[config.mk]
export PLATFORM = asap7
export DESIGN_NAME = keypad_scan_fifo
export DESIGN_NICKNAME = d
export VERILOG_FILES = /design/src/rtl/keypad_scan_fifo.sv
export SDC_FILE = /design/constraint.sdc
export NUM_CORES = 1
export LEC_CHECK = 0
export ABC_AREA = 1
export BUFFER_PORTS_ARGS = -buffer_cell BUFx2_ASAP7_75t_R
export CAP_MARGIN = 20
export CORE_ASPECT_RATIO = 2
export CORE_MARGIN = 1.5
export CORE_UTILIZATION = 35
export CORNER = TC
export CTS_CLUSTER_DIAMETER = 30
export CTS_CLUSTER_SIZE = 14
export DETAILED_ROUTE_END_ITERATION = 7
export GPL_TIMING_DRIVEN = 0
export SLEW_MARGIN = 40
export SYNTH_ARGS = -nofsm -noshare
export SYNTH_HDL_FRONTEND = slang
export SYNTH_SLANG_ARGS = --single-unit
[constraint.sdc]
# times in ps, capacitances in fF
create_clock -name clk -period 402 [get_ports clk]
set_input_delay 20.1 -clock clk [delete_from_list [all_inputs] [get_ports clk]]
set_output_delay 20.1 -clock clk [all_outputs]
set_load 2 [all_outputs]
[src/rtl/keypad_scan_fifo.sv]
// keypad_scan_fifo: matrix keypad scanner with row debounce, optional auto-repeat
// and a show-ahead key-code FIFO drained by a valid/ready handshake.
module keypad_scan_fifo #(
    parameter int NUM_ROWS = 4,
    parameter int NUM_COLS = 4,
    parameter int SCAN_TICKS = 100000,
    parameter int DEBOUNCE_TICKS = 500000,
    parameter int FIFO_DEPTH = 4,
    parameter int REPEAT_DELAY = 0,
    parameter int REPEAT_RATE = 100000,
    localparam int KW = $clog2(NUM_ROWS * NUM_COLS),
    localparam int CW = $clog2(FIFO_DEPTH + 1)
) (
    input  logic                clk,
    input  logic                nRST,
    input  logic [NUM_ROWS-1:0] row_in,
    output logic [NUM_COLS-1:0] col_out,
    output logic                key_valid,
    input  logic                key_ready,
    output logic [KW-1:0]       key_code,
    output logic [CW-1:0]       key_count,
    output logic                overflow,
    output logic                multi_key
);
    localparam int COLW = $clog2(NUM_COLS);
    localparam int ROWW = NUM_ROWS > 1 ? $clog2(NUM_ROWS) : 1;
    localparam int SW = $clog2(SCAN_TICKS + 1);
    localparam int DW = $clog2(DEBOUNCE_TICKS + 1);
    localparam int RMAX = REPEAT_DELAY > REPEAT_RATE ? REPEAT_DELAY : REPEAT_RATE;
    localparam int PW = $clog2(RMAX + 1);
    localparam int AW = $clog2(FIFO_DEPTH);
    // HELD starts one cycle after the confirming push, so the first repeat lands at REPEAT_DELAY-1
    localparam int FIRST_LIM = REPEAT_DELAY > 1 ? REPEAT_DELAY - 2 : 0;

    typedef enum logic [1:0] {SCAN, DEBOUNCE, HELD, RELEASE} state_t;

    state_t              state;
    logic [NUM_ROWS-1:0] rs_meta, rs, pat;
    logic [COLW-1:0]     col, kcol;
    logic [SW-1:0]       scan_cnt;
    logic [DW-1:0]       db_cnt;
    logic [PW-1:0]       rep_cnt;
    logic                rep_first;
    logic [ROWW-1:0]     row_idx;
    logic [KW-1:0]       code;
    logic                all_high, one_low, db_done, rep_fire, push;

    always_comb begin
        row_idx = '0;
        for (int r = 0; r < NUM_ROWS; r++)
            if (!pat[r]) row_idx = ROWW'(r);
    end

    assign all_high = &rs;
    assign one_low  = $onehot(~pat);
    assign code     = KW'(int'(row_idx) * NUM_COLS + int'(kcol));
    assign db_done  = db_cnt == DW'(DEBOUNCE_TICKS - 1);
    assign rep_fire = state == HELD && !all_high && REPEAT_DELAY != 0 &&
                      rep_cnt == (rep_first ? PW'(FIRST_LIM) : PW'(REPEAT_RATE - 1));
    assign push     = (state == DEBOUNCE && rs == pat && db_done && one_low) || rep_fire;
    assign col_out  = ~(NUM_COLS'(1) << col);

    always_ff @(posedge clk or negedge nRST) begin
        if (!nRST) begin
            state     <= SCAN;
            rs_meta   <= '1;
            rs        <= '1;
            pat       <= '1;
            col       <= '0;
            kcol      <= '0;
            scan_cnt  <= '0;
            db_cnt    <= '0;
            rep_cnt   <= '0;
            rep_first <= 1'b1;
            multi_key <= 1'b0;
        end else begin
            rs_meta   <= row_in;
            rs        <= rs_meta;
            multi_key <= 1'b0;
            case (state)
                SCAN:
                    if (!all_high) begin
                        pat    <= rs;
                        kcol   <= col;
                        db_cnt <= '0;
                        state  <= DEBOUNCE;
                    end else if (scan_cnt == SW'(SCAN_TICKS - 1)) begin
                        scan_cnt <= '0;
                        col      <= col == COLW'(NUM_COLS - 1) ? '0 : col + 1'b1;
                    end else begin
                        scan_cnt <= scan_cnt + 1'b1;
                    end
                DEBOUNCE:
                    if (rs != pat) begin
                        scan_cnt <= '0;
                        state    <= SCAN;
                    end else if (db_done) begin
                        if (one_low) begin
                            rep_cnt   <= '0;
                            rep_first <= 1'b1;
                            state     <= HELD;
                        end else begin
                            multi_key <= 1'b1;
                            db_cnt    <= '0;
                            state     <= RELEASE;
                        end
                    end else begin
                        db_cnt <= db_cnt + 1'b1;
                    end
                HELD:
                    if (all_high) begin
                        db_cnt <= '0;
                        state  <= RELEASE;
                    end else if (rep_fire) begin
                        rep_cnt   <= '0;
                        rep_first <= 1'b0;
                    end else if (REPEAT_DELAY != 0) begin
                        rep_cnt <= rep_cnt + 1'b1;
                    end
                RELEASE:
                    if (!all_high) begin
                        db_cnt <= '0;
                    end else if (db_done) begin
                        scan_cnt <= '0;
                        col      <= kcol;
                        state    <= SCAN;
                    end else begin
                        db_cnt <= db_cnt + 1'b1;
                    end
                default: state <= SCAN;
            endcase
        end
    end

    logic [KW-1:0] mem [FIFO_DEPTH];
    logic [AW-1:0] wr_ptr, rd_ptr;
    logic [CW-1:0] count;
    logic          pop, full, wr_en;

    assign pop       = key_valid && key_ready;
    assign full      = count == CW'(FIFO_DEPTH);
    // a pop in the same cycle frees the slot, so a push into a full FIFO still lands
    assign wr_en     = push && (!full || pop);
    assign key_valid = count != '0;
    assign key_count = count;
    assign key_code  = key_valid ? mem[rd_ptr] : '0;

    always_ff @(posedge clk)
        if (wr_en) mem[wr_ptr] <= code;

    always_ff @(posedge clk or negedge nRST) begin
        if (!nRST) begin
            wr_ptr   <= '0;
            rd_ptr   <= '0;
            count    <= '0;
            overflow <= 1'b0;
        end else begin
            if (wr_en) wr_ptr <= wr_ptr + 1'b1;
            if (pop) rd_ptr <= rd_ptr + 1'b1;
            count    <= count + CW'(wr_en) - CW'(pop);
            overflow <= push && full && !pop;
        end
    end
endmodule

==> results of run 1 <==
==> metrics by stage <==
step | setup slack (ps) | total power [mW]
2_1_floorplan | 37.42 | 0.7065
3_3_place_gp | 20.00 | 0.7818
3_5_place_dp | 18.76 | 0.7927
4_1_cts | 14.54 | 1.011
5_1_grt | 3.412 | 1.041
6_report | 16.23 | 1.002
==> per-layer routing <==
layer  part of all wire [%]  vias to the layer above  GRT usage (%)
M7                        0                        -              0
M6                        0                        0              0
M5                      2.0                        0          1.640
M4                      3.8                       19          1.503
M3                       63                      102          14.08
M2                       31                     2636          9.328
M1                        -                     1940              -
==> synthesized netlist by cell type (all sizes together) (5+ instances only) <==
cell type  count
AND2          21
AND3          13
AND4           6
AO21          36
AOI21         17
BUF           13
DFFASRHQN     63
DFFHQN        16
INV          102
NAND2         91
NAND3         28
NOR2          51
NOR3           6
OA21          13
OAI21         44
OR2            5
XOR2          20
==> cells by family after synthesis <==
kind of cell | after synthesis
other | 1
buffers and inverters | 115
AOI/OAI and AO/OA | 116
xor gates and xnor gates | 21
and+or+nand+nor | 230
adders and majority gates | 1
DFF | 79
==> power breakdown <==
group          internal, mW  total [mW]  leakage (nW)  switching (mW)
clock                 0.127       0.217          3.79          0.0906
combinational         0.209       0.528          49.4           0.318
sequential            0.222       0.257          13.4          0.0355
==> worst max-delay path by stage <==
stage                          from            to  slack [ps]  depth (start not counted)
after global routing      db_cnt[6]  key_count[2]           3                         12
after global placement    db_cnt[6]  key_count[2]          20                         12
after CTS                 db_cnt[6]  key_count[2]          15                         12
after detailed placement  db_cnt[6]  key_count[2]          19                         12
final                     db_cnt[6]  key_count[2]          16                         12
after floorplan           db_cnt[6]  key_count[2]          37                         12
==> cell usage in the layout (no fill, tap or decap), drive strengths merged, types with 2 or more instances in the layout <==
| master | n |
|---|---|
| INV | 105 |
| NAND2 | 91 |
| BUF | 70 |
| DFFASRHQN | 63 |
| TIEHI | 63 |
| NOR2 | 51 |
| OAI21 | 44 |
| AO21 | 36 |
| NAND3 | 28 |
| AND2 | 21 |
| XOR2 | 20 |
| AOI21 | 17 |
| DFFHQN | 16 |
| OA21 | 13 |
| AND3 | 13 |
| AND4 | 6 |
| NOR3 | 6 |
| OR2 | 5 |
| OR3 | 4 |
| OR4 | 4 |
| OAI22 | 2 |
| AOI22 | 2 |
| AO22 | 2 |
==> cell type report <==
cell class	instances	area, µm²
clock buffers	13	2.406
plain buffers	13	1.604
clock inverters	3	0.2770
tie cells	63	2.756
inverters	102	4.928
flip-flops and latches	79	28.55
well taps	152	4.432
fillers	1099	123.3
repair buffers	44	3.849
multi-input cells	368	40.66
==> flip-flops by register name, summed over array words and instances (netlist names) <==
register / cells
col: 2
db_cnt: 19
kcol: 2
key_count: 3
mem: 16
multi_key: 1
overflow: 1
pat: 4
rd_ptr: 2
rs: 4
rs_meta: 4
scan_cnt: 17
state: 2
wr_ptr: 2
==> worst reg2reg max path, stage by stage (launching register included) <==
cell	delay, ps
DFFASRHQNx1	85
NAND2x1	33
NOR2x2	21
NAND2x2	18
NOR2x2	18
NAND3x2	27
INVx1	15
AOI21x1	23
AOI21x1	18
OR2x2	28
FAx1	23
XOR2x2	34
XOR2x2	32
==> repair_timing <==
| item | in CTS | in global routing |
|---|---|---|
| hold endpoints to repair | 53 | 1 |
| setup endpoints to repair | 0 | 0 |
| hold buffers | 20 | 1 |
==> impl_results.md, run 1 <==
- Outcome: finished clean
- Core Region: 212.8 µm²
- Floorplan row count: 76
- Buffers added on ports: 20
- DR WL/cell: 1.645 µm
- Post-synthesis compound-gate area fraction: 16.43%
- P_leak: 66.59 nW
- Non-Filler Cell Area, Final: 89.46 µm²
- Synth top area cells: DFFASRHQNx1, NAND2x1, OAI21x1
- Seq/Total Area, Yosys: between 30% and 40%
- Post-synth ARST share: between 70% and 80%
- Routed Antenna Nets: 0
- Layout Nets: just under 700
- R2R setup slack: 16 ps
- Syn Inst Count: 563
- DR vias: between 4000 and 5000
- Simple-gate area share of the yosys netlist: about a third
- First-pass GRT wire length: 2287 µm
- Cell Area, Synth: 75.79 µm²
- Max Clk Rate: 2592 MHz
- Worst min-delay path class: input pin to async pin
- Worst-path cell chain: NAND2x1 -> NOR2x2 -> NAND2x2 -> NOR2x2 -> NAND3x2 -> INVx1 -> AOI21x1 -> AOI21x1 -> OR2x2 -> FAx1 -> XOR2x2 -> XOR2x2
- Slew headroom: around three quarters
- Synth cell types: 42
- Share of the synthesized area in the top cell type: 31.51%
- GRT overflow: 0
- Largest family of logic cells by synthesized area: simple AND/OR/NAND/NOR gates
- RSZ-0062 raised after global routing: false
- Area grow syn2layout: 18.05%
- Placed inst area: 85.25 µm²
- Vias in the first global route: between 4000 and 5000
- Clock latency on the worst-skew pair: around 67 ps
- Slew Viols, Final: 0
- Final GP Congestion: 0.5270
- WS Path Type: flip-flop to flip-flop
- R2R Path Start: db_cnt[6]
- Slew @ Worst Pin: 76.68 ps
- Root buffer selected by CTS: BUFx4
- Gr usage total: 5.585%
- Adder-Cell Fraction of Synth Area: less than 1%
- Share of post-route cells with drive strength above 1: 26.42%
- # IOs: 21
- Clk sink count: 79
- Total of max-cap violations: 0
- Final core occ: 42.05%
- Initial DRC Count: 108
- CP Capture Type: flip-flop
- Worst Path Buf+Inv: 1
- Clock-pin slew on the worst setup and hold paths: 26 ps
- Final Hold Viols: 0
- Critical path data required time: 454 ps
- VDD IR max: between 3 and 4 mV
- Xor/xnor share of the synthesized area: 4.444%
- Worst hold slack: 8.228 ps
- Post-DP HPWL: between 1000 and 1500 µm
- Post-Layout Cell Count: around 840
- CTS HTree Levels: 3
- Post-route DRC: 0
- Min cycle time layout: around 390 ps
- Syn avg cell area: about 0.13 µm²
- Routed wire length: ~1400 µm
- CTS tree: built
- Vias per cell: 5.612
- M4 routed WL: about 53 µm
- Die ar.: about 320 µm²
- Slowest Stage Delay on Critical Path: 85 ps
- Prevailing post-synth register cell: DFFASRHQNx1
- Final worst-path cycle share: 95.96%
- Clock buffer count from CTS: 9
- First drt pass iteration count: 4
- Die width: 13.41 µm
- Routed wl M3: 863 µm
- Critical path launch point type: flip-flop
- Worst R2R End: key_count[2]
- Placed cells: 800
- Clk buf depth: 2
- Largest net degree at the start of global routing: 23
- Critical Path Slowest Stage Cell: DFFASRHQNx1
- Synth warnings: 1
- Largest fanout on the critical path: 6
- Final setup fails: 0
- CP delay by family, top: simple AND/OR/NAND/NOR gates
- Skew final: 4.428 ps
- Cell depth of the worst flop-to-flop path: 12
- Initial Util: a little over a third
- WP data arrival: around 440 ps
- Setup TNS: 0 ps
- Power per cell area: ~11000 mW/mm²
- Wl on M2: 432 µm
- Synth area leader: DFFASRHQNx1
- Total inserted antenna cells: 0
- Chip height: 23.81 µm
- Post-CTS Setup Bufs: 0
- Post_cts resized: 0
- Yosys reg bits: 79
(Power assumes the default switching activity.)
==> inputs of run 2 (changes only) <==
==> constraint.sdc (replaced) <==
# times in ps, capacitances in fF
create_clock -name clk -period 402 [get_ports clk]
set_input_delay 40.2 -clock clk [delete_from_list [all_inputs] [get_ports clk]]
set_output_delay 40.2 -clock clk [all_outputs]
set_load 2 [all_outputs]
==> run 2 against run 1 <==
Via count shrank 1.0%. Global-route usage barely moved. Clock-buffer cell count stayed put.
==> impl_results.md, run 2 (same netlist as run 1, synthesis figures left out) <==
- Layout Nets: 682 (was 688)
- Worst-path cell chain: NAND2x1 -> NOR2x2 -> NAND2x2 -> NOR2x2 -> NAND3x2 -> INVx1 -> AOI21x1 -> AOI21x1 -> OR2x2 -> FAx1 -> XOR2x2 -> XOR2x2 (unchanged)
- Initial DRC Count: 103 (was 108)
- Outcome: finished clean (unchanged)
- Critical path launch point type: flip-flop (unchanged)
- Slew Viols, Final: 0 (unchanged)
- Hold Buf Count CTS: 11 (was 20)
- Largest net degree at the start of global routing: 23 (unchanged)
- Post-Place Setup Slack: 18.76 ps (unchanged)
- Area grow syn2layout: 17.47% (was 18.05%)
- Post-DP HPWL: 1120 µm (unchanged)
- Clk buf depth: 2 (unchanged)
- Vias per cell: 5.594 (was 5.612)
- Min cycle time layout: 385.7 ps (was 385.8 ps)
- Chip height: 23.81 µm (unchanged)
- Clock buffer count from CTS: 9 (unchanged)
- R2R setup slack: 16 ps (about the same)
- Critical Path Slowest Stage Cell: DFFASRHQNx1 (unchanged)
- Skew final: 4.416 ps (was 4.428 ps)
- Clock latency on the worst-skew pair: 67 ps (about the same)
- Final worst-path cycle share: 95.95% (was 95.96%)
- Initial Util: 35.62% (unchanged)
- # IOs: 21 (unchanged)
- Largest fanout on the critical path: 6 (unchanged)
- Post-route DRC: 0 (unchanged)
- Clock-pin slew on the worst setup and hold paths: 26 ps (about the same)
- Post_cts resized: 0 (unchanged)
- Die ar.: 319.2 µm² (unchanged)
- Critical path data required time: 454 ps (about the same)
- CP Capture Type: flip-flop (unchanged)
- Slew @ Worst Pin: 76.77 ps (was 76.68 ps)
- Die width: 13.41 µm (unchanged)
- Top flop regs: db_cnt (19), scan_cnt (17), mem (16) (unchanged)
- Clk sink count: 79 (unchanged)
- R2R Path Start: db_cnt[6] (unchanged)
- First-pass GRT wire length: 2271 µm (was 2287 µm)
- Wl on M2: 430 µm (was 432 µm)
- Final setup fails: 0 (unchanged)
- Root buffer selected by CTS: BUFx4 (unchanged)
- Slowest Stage Delay on Critical Path: 85 ps (about the same)
- Share of post-route cells with drive strength above 1: 25.77% (was 26.42%)
- Vias in the first global route: 4868 (was 4897)
- Final GP Congestion: 0.5270 (unchanged)
- FILL cells: 1103 (was 1099)
- Final Hold Viols: 0 (unchanged)
- Core Region: 212.8 µm² (unchanged)
- GRT overflow: 0 (unchanged)
- Worst R2R End: key_count[2] (unchanged)
- Most common cell after layout, fill and taps aside: INVx1 (unchanged)
- Worst min-delay path class: input pin to async pin (unchanged)
- Largest Register: db_cnt (unchanged)
- DR vias: 4649 (was 4697)
- CTS HTree Levels: 3 (unchanged)
- Post-CTS Setup Bufs: 0 (unchanged)
- Final core occ: 41.84% (was 42.05%)
- Slew headroom: 76.01% (was 76.04%)
- WS Path Type: flip-flop to flip-flop (unchanged)
- Worst hold slack: 7.736 ps (was 8.228 ps)
- Worst path depth: 12 (unchanged)
- Routed Antenna Nets: 0 (unchanged)
- DR WL/cell: 1.647 µm (was 1.645 µm)
- WP data arrival: 438 ps (about the same)
- Buffers added on ports: 20 (unchanged)
- Gr usage total: 5.542% (was 5.585%)
- Power per cell area: 11250 mW/mm² (was 11200 mW/mm²)
- CP delay by family, top: simple AND/OR/NAND/NOR gates (unchanged)
- CTS tree: built (unchanged)
- Routed wl M3: 857 µm (was 863 µm)
- P_leak: 66.18 nW (was 66.59 nW)
- Total of max-cap violations: 0 (unchanged)
- Most frequent cells in the layout: INVx1, NAND2x1, DFFASRHQNx1, TIEHIx1 (unchanged)
- Setup TNS: 0 ps (unchanged)
- First drt pass iteration count: 4 (unchanged)
- RSZ-0062 raised after global routing: false (unchanged)
- Routed wire length: 1369 µm (was 1377 µm)
- Multi-input logic area: 40.66 µm² (unchanged)
- Worst Path Buf+Inv: 1 (unchanged)
- FF+latch area: 28.55 µm² (unchanged)
- M4 routed WL: 52 µm (was 53 µm)
- Floorplan row count: 76 (unchanged)
- Total inserted antenna cells: 0 (unchanged)
- Max reg flops: 19 (unchanged)
- Max Clk Rate: 2592 MHz (about the same)
- VDD IR max: 3.931 mV (was 3.930 mV)
- Setup ws final: 16.26 ps (was 16.23 ps)
- Cell depth of the worst flop-to-flop path: 12 (unchanged)
[run 2: changes by cell type in the layout (fill, tap and decap cells not counted)]
cell / previous run / this run
BUFx2: 44 / 38
[run 2: power by group]
part / switching [mW] / total, mW / leakage [nW] / internal, mW
clock network: 0.0909 / 0.218 / 3.79 / 0.127
registers: 0.0356 / 0.257 / 13.4 / 0.222
logic: 0.318 / 0.527 / 49.0 / 0.209
[run 2: per-stage QoR]
step / instance area, µm² / cells / power [mW]
floorplan: 78.50 / 625 / 0.7065
global placement: 84.39 / 797 / 0.7818
detailed placement: 85.25 / 800 / 0.7927
CTS: 88.73 / 827 / 1.010
global route: 89.03 / 831 / 1.040
finish: 89.03 / 831 / 1.002
[run 2: layout make-up]
cell class,instances,area share (%)
clock inverters,3,0.3112
inverters,102,5.536
tie cells,63,3.095
clock buffers,13,2.702
well taps,152,4.979
multi-input cells,368,45.68
repair buffers,38,3.832
flip-flops and latches,79,32.07
plain buffers,13,1.802
[run 2: how the worst max path moves through the flow]
stage / from / to / slack [ps]
after floorplan: db_cnt[6] / key_count[2] / 37
after global placement: db_cnt[6] / key_count[2] / 20
after detailed placement: db_cnt[6] / key_count[2] / 19
after CTS: db_cnt[6] / key_count[2] / 15
after global routing: db_cnt[6] / key_count[2] / 3
final: db_cnt[6] / key_count[2] / 16
[run 2: tightest hold or removal path, stage by stage]
cell     delay, ps
BUFx2           13
BUFx2           16
BUFx3           18
BUFx12f         19
[run 2: layer usage]
metal	GRT usage (%)	vias up	share of wire (%)
M1	-	1928	-
M2	9.248	2593	31
M3	13.97	109	63
M4	1.516	19	3.8
M5	1.615	0	2.0
M6	0	0	0
M7	0	-	0
==> inputs of run 3 (changes only) <==
==> constraint.sdc (replaced) <==
# times in ps, capacitances in fF
create_clock -name clk -period 381 [get_ports clk]
set_input_delay 38.1 -clock clk [delete_from_list [all_inputs] [get_ports clk]]
set_output_delay 38.1 -clock clk [all_outputs]
set_load 2 [all_outputs]
==> run 3 against run 2 <==
Sequential power up 5%. Non-clock buffer count increased by 10. Utilization grew 0.41 points. Cell area rose by 0.98%. Largest cell class unchanged. Setup slack lost 3.5 ps. Worst hold slack better by 3.0 ps. Via count is 0.88% higher. Clock-buffer cell count unchanged. Critical path depth unchanged. Clock skew hardly changed. Wire length up 0.88%.
==> impl_results.md, run 3 (same netlist as run 1, synthesis figures left out) <==
- Max Clk Rate: 2715 MHz (was 2592 MHz)
- Area grow syn2layout: 18.62% (was 17.47%)
- Share of post-route cells with drive strength above 1: 26.85% (was 25.77%)
- Buffers added on ports: 20 (unchanged)
- Root buffer selected by CTS: BUFx4 (unchanged)
- Total inserted antenna cells: 0 (unchanged)
- VDD IR max: 4.398 mV (was 3.931 mV)
- Min cycle time layout: 368.3 ps (was 385.7 ps)
- FILL cells: 1100 (was 1103)
- Vias in the first global route: 4893 (was 4868)
- Non-Filler Cell Area, Final: 89.90 µm² (was 89.03 µm²)
- Placed inst area: 85.25 µm² (unchanged)
- Most frequent cells in the layout: INVx1, NAND2x1, DFFASRHQNx1, TIEHIx1 (unchanged)
- RSZ-0062 raised after global routing: false (unchanged)
- First-pass GRT wire length: 2283 µm (was 2271 µm)
- Critical path launch point type: flip-flop (unchanged)
- Routed wire length: 1381 µm (was 1369 µm)
- Worst min-delay path class: input pin to async pin (unchanged)
- Post_cts resized: 0 (unchanged)
- Final GP Congestion: 0.5270 (unchanged)
- Worst hold slack: 10.74 ps (was 7.736 ps)
- Gr usage total: 5.572% (was 5.542%)
- DR vias: 4690 (was 4649)
- CTS HTree Levels: 3 (unchanged)
- Largest net degree at the start of global routing: 23 (unchanged)
- Clock-pin slew on the worst setup and hold paths: 26 ps (about the same)
- Top flop regs: db_cnt (19), scan_cnt (17), mem (16) (unchanged)
- Clock buffer count from CTS: 9 (unchanged)
- # IOs: 21 (unchanged)
- WS Path Type: flip-flop to flip-flop (unchanged)
- Largest fanout on the critical path: 5 (was 6)
- Skew final: 4.455 ps (was 4.416 ps)
- First drt pass iteration count: 4 (unchanged)
- Core Region: 212.8 µm² (unchanged)
- Final total power: 1.062 mW (was 1.002 mW)
- GR Layer Usage M4: 1.503% (was 1.516%)
- Die width: 13.41 µm (unchanged)
- Max reg flops: 19 (unchanged)
- GRT overflow: 0 (unchanged)
- Post-route DRC: 0 (unchanged)
- Chip height: 23.81 µm (unchanged)
- GR Util M3: 14.04% (was 13.97%)
- Clk buf depth: 2 (unchanged)
- Final worst-path cycle share: 96.66% (was 95.95%)
- Layout Nets: 692 (was 682)
- GR peak layer: M3 (unchanged)
- Cell depth of the worst flop-to-flop path: 12 (unchanged)
- R2R Path Start: db_cnt[7] (was db_cnt[6])
- Initial DRC Count: 90 (was 103)
- Clk sink count: 79 (unchanged)
- Power per cell area: 11810 mW/mm² (was 11250 mW/mm²)
- P_leak: 68.05 nW (was 66.18 nW)
- CP startpoint: db_cnt[7] (was db_cnt[6])
- Total of max-cap violations: 0 (unchanged)
- CP Capture Type: flip-flop (unchanged)
- Slew headroom: 76.12% (was 76.01%)
- Routed Antenna Nets: 0 (unchanged)
- WP data arrival: 420 ps (was 438 ps)
- Post-DP HPWL: 1120 µm (unchanged)
- CTS tree: built (unchanged)
- Slew @ Worst Pin: 76.40 ps (was 76.77 ps)
- Final setup fails: 0 (unchanged)
- Initial Util: 35.62% (unchanged)
- Vias per cell: 5.577 (was 5.594)
- Die ar.: 319.2 µm² (unchanged)
- Floorplan row count: 76 (unchanged)
- Most common cell after layout, fill and taps aside: INVx1 (unchanged)
- Outcome: finished clean (unchanged)
- Critical path data required time: 433 ps (was 454 ps)
- Largest Register: db_cnt (unchanged)
- Grt M2 use: 9.305% (was 9.248%)
- DR WL/cell: 1.642 µm (was 1.647 µm)
- Slew Viols, Final: 0 (unchanged)
- Final Hold Viols: 0 (unchanged)
- Clock latency on the worst-skew pair: 67 ps (about the same)
run 3: cell count changes in the layout (fill, tap and decap cells not counted):
cell | before | now
BUFx3 | 4 | 14
run 3: path summary, 6_finish.rpt:
path                                      to  slack [ps]
worst max-delay path            key_count[2]          13
worst min-delay path             scan_cnt[8]          11
worst max register to register  key_count[2]          13
worst min register to register         rs[0]          47
max in group asynchronous         rs_meta[2]         261
min in group clk                  rs_meta[3]          21
run 3: final cells by class:
cell class                 instances  area, µm²  share of cell area, %
inverter                         102      4.928                  5.482
tie                               63      2.756                  3.065
clock buffer                      13      2.406                  2.676
sequential                        79      28.55                  31.75
tap                              152      4.432                  4.930
multi-input combinational        368      40.66                  45.23
timing repair buffer              48      4.287                  4.768
buffer                            13      1.604                  1.784
clock inverter                     3     0.2770                 0.3081
run 3: repair_timing:
action                                  4_1_cts  5_1_grt
hold endpoints to repair                     27        0
pin swaps                                     0        2
hold buffers                                 15        0
setup buffers                                 2        8
endpoints found under the setup margin        1        1
run 3: layer usage:
layer  routed length (µm)  vias up
M3                    862      106
M1                      -     1948
M6                      0        0
M2                    434     2615
M4                     54       21
M5                     30        0
M7                      0        -
run 3: critical path, stage by stage (launching register included):
cell,delay (ps)
DFFASRHQNx1,79
NAND2x1,29
NOR2x2,20
NAND2x2,17
NOR2x2,17
NAND3x2,27
INVx1,15
AOI21x1,17
AOI21x1,15
OR2x2,28
FAx1,23
XOR2x2,33
XOR2x2,32
run 3: where the power goes:
part	internal, mW	total, mW	switching (mW)
Clock	0.134	0.229	0.0957
Sequential	0.234	0.270	0.0360
Combinational	0.224	0.563	0.339
run 3: stage by stage:
step	util (%)	cells	worst slack (ps)	TNS, ps
finish	42.26	841	12.74	0
detailed placement	40.07	800	-2.237	-2.237
global route	42.26	841	2.049	0
CTS	41.93	833	0.02262	0
global placement	39.67	797	-0.9977	-0.9977
floorplan	-	625	16.42	0
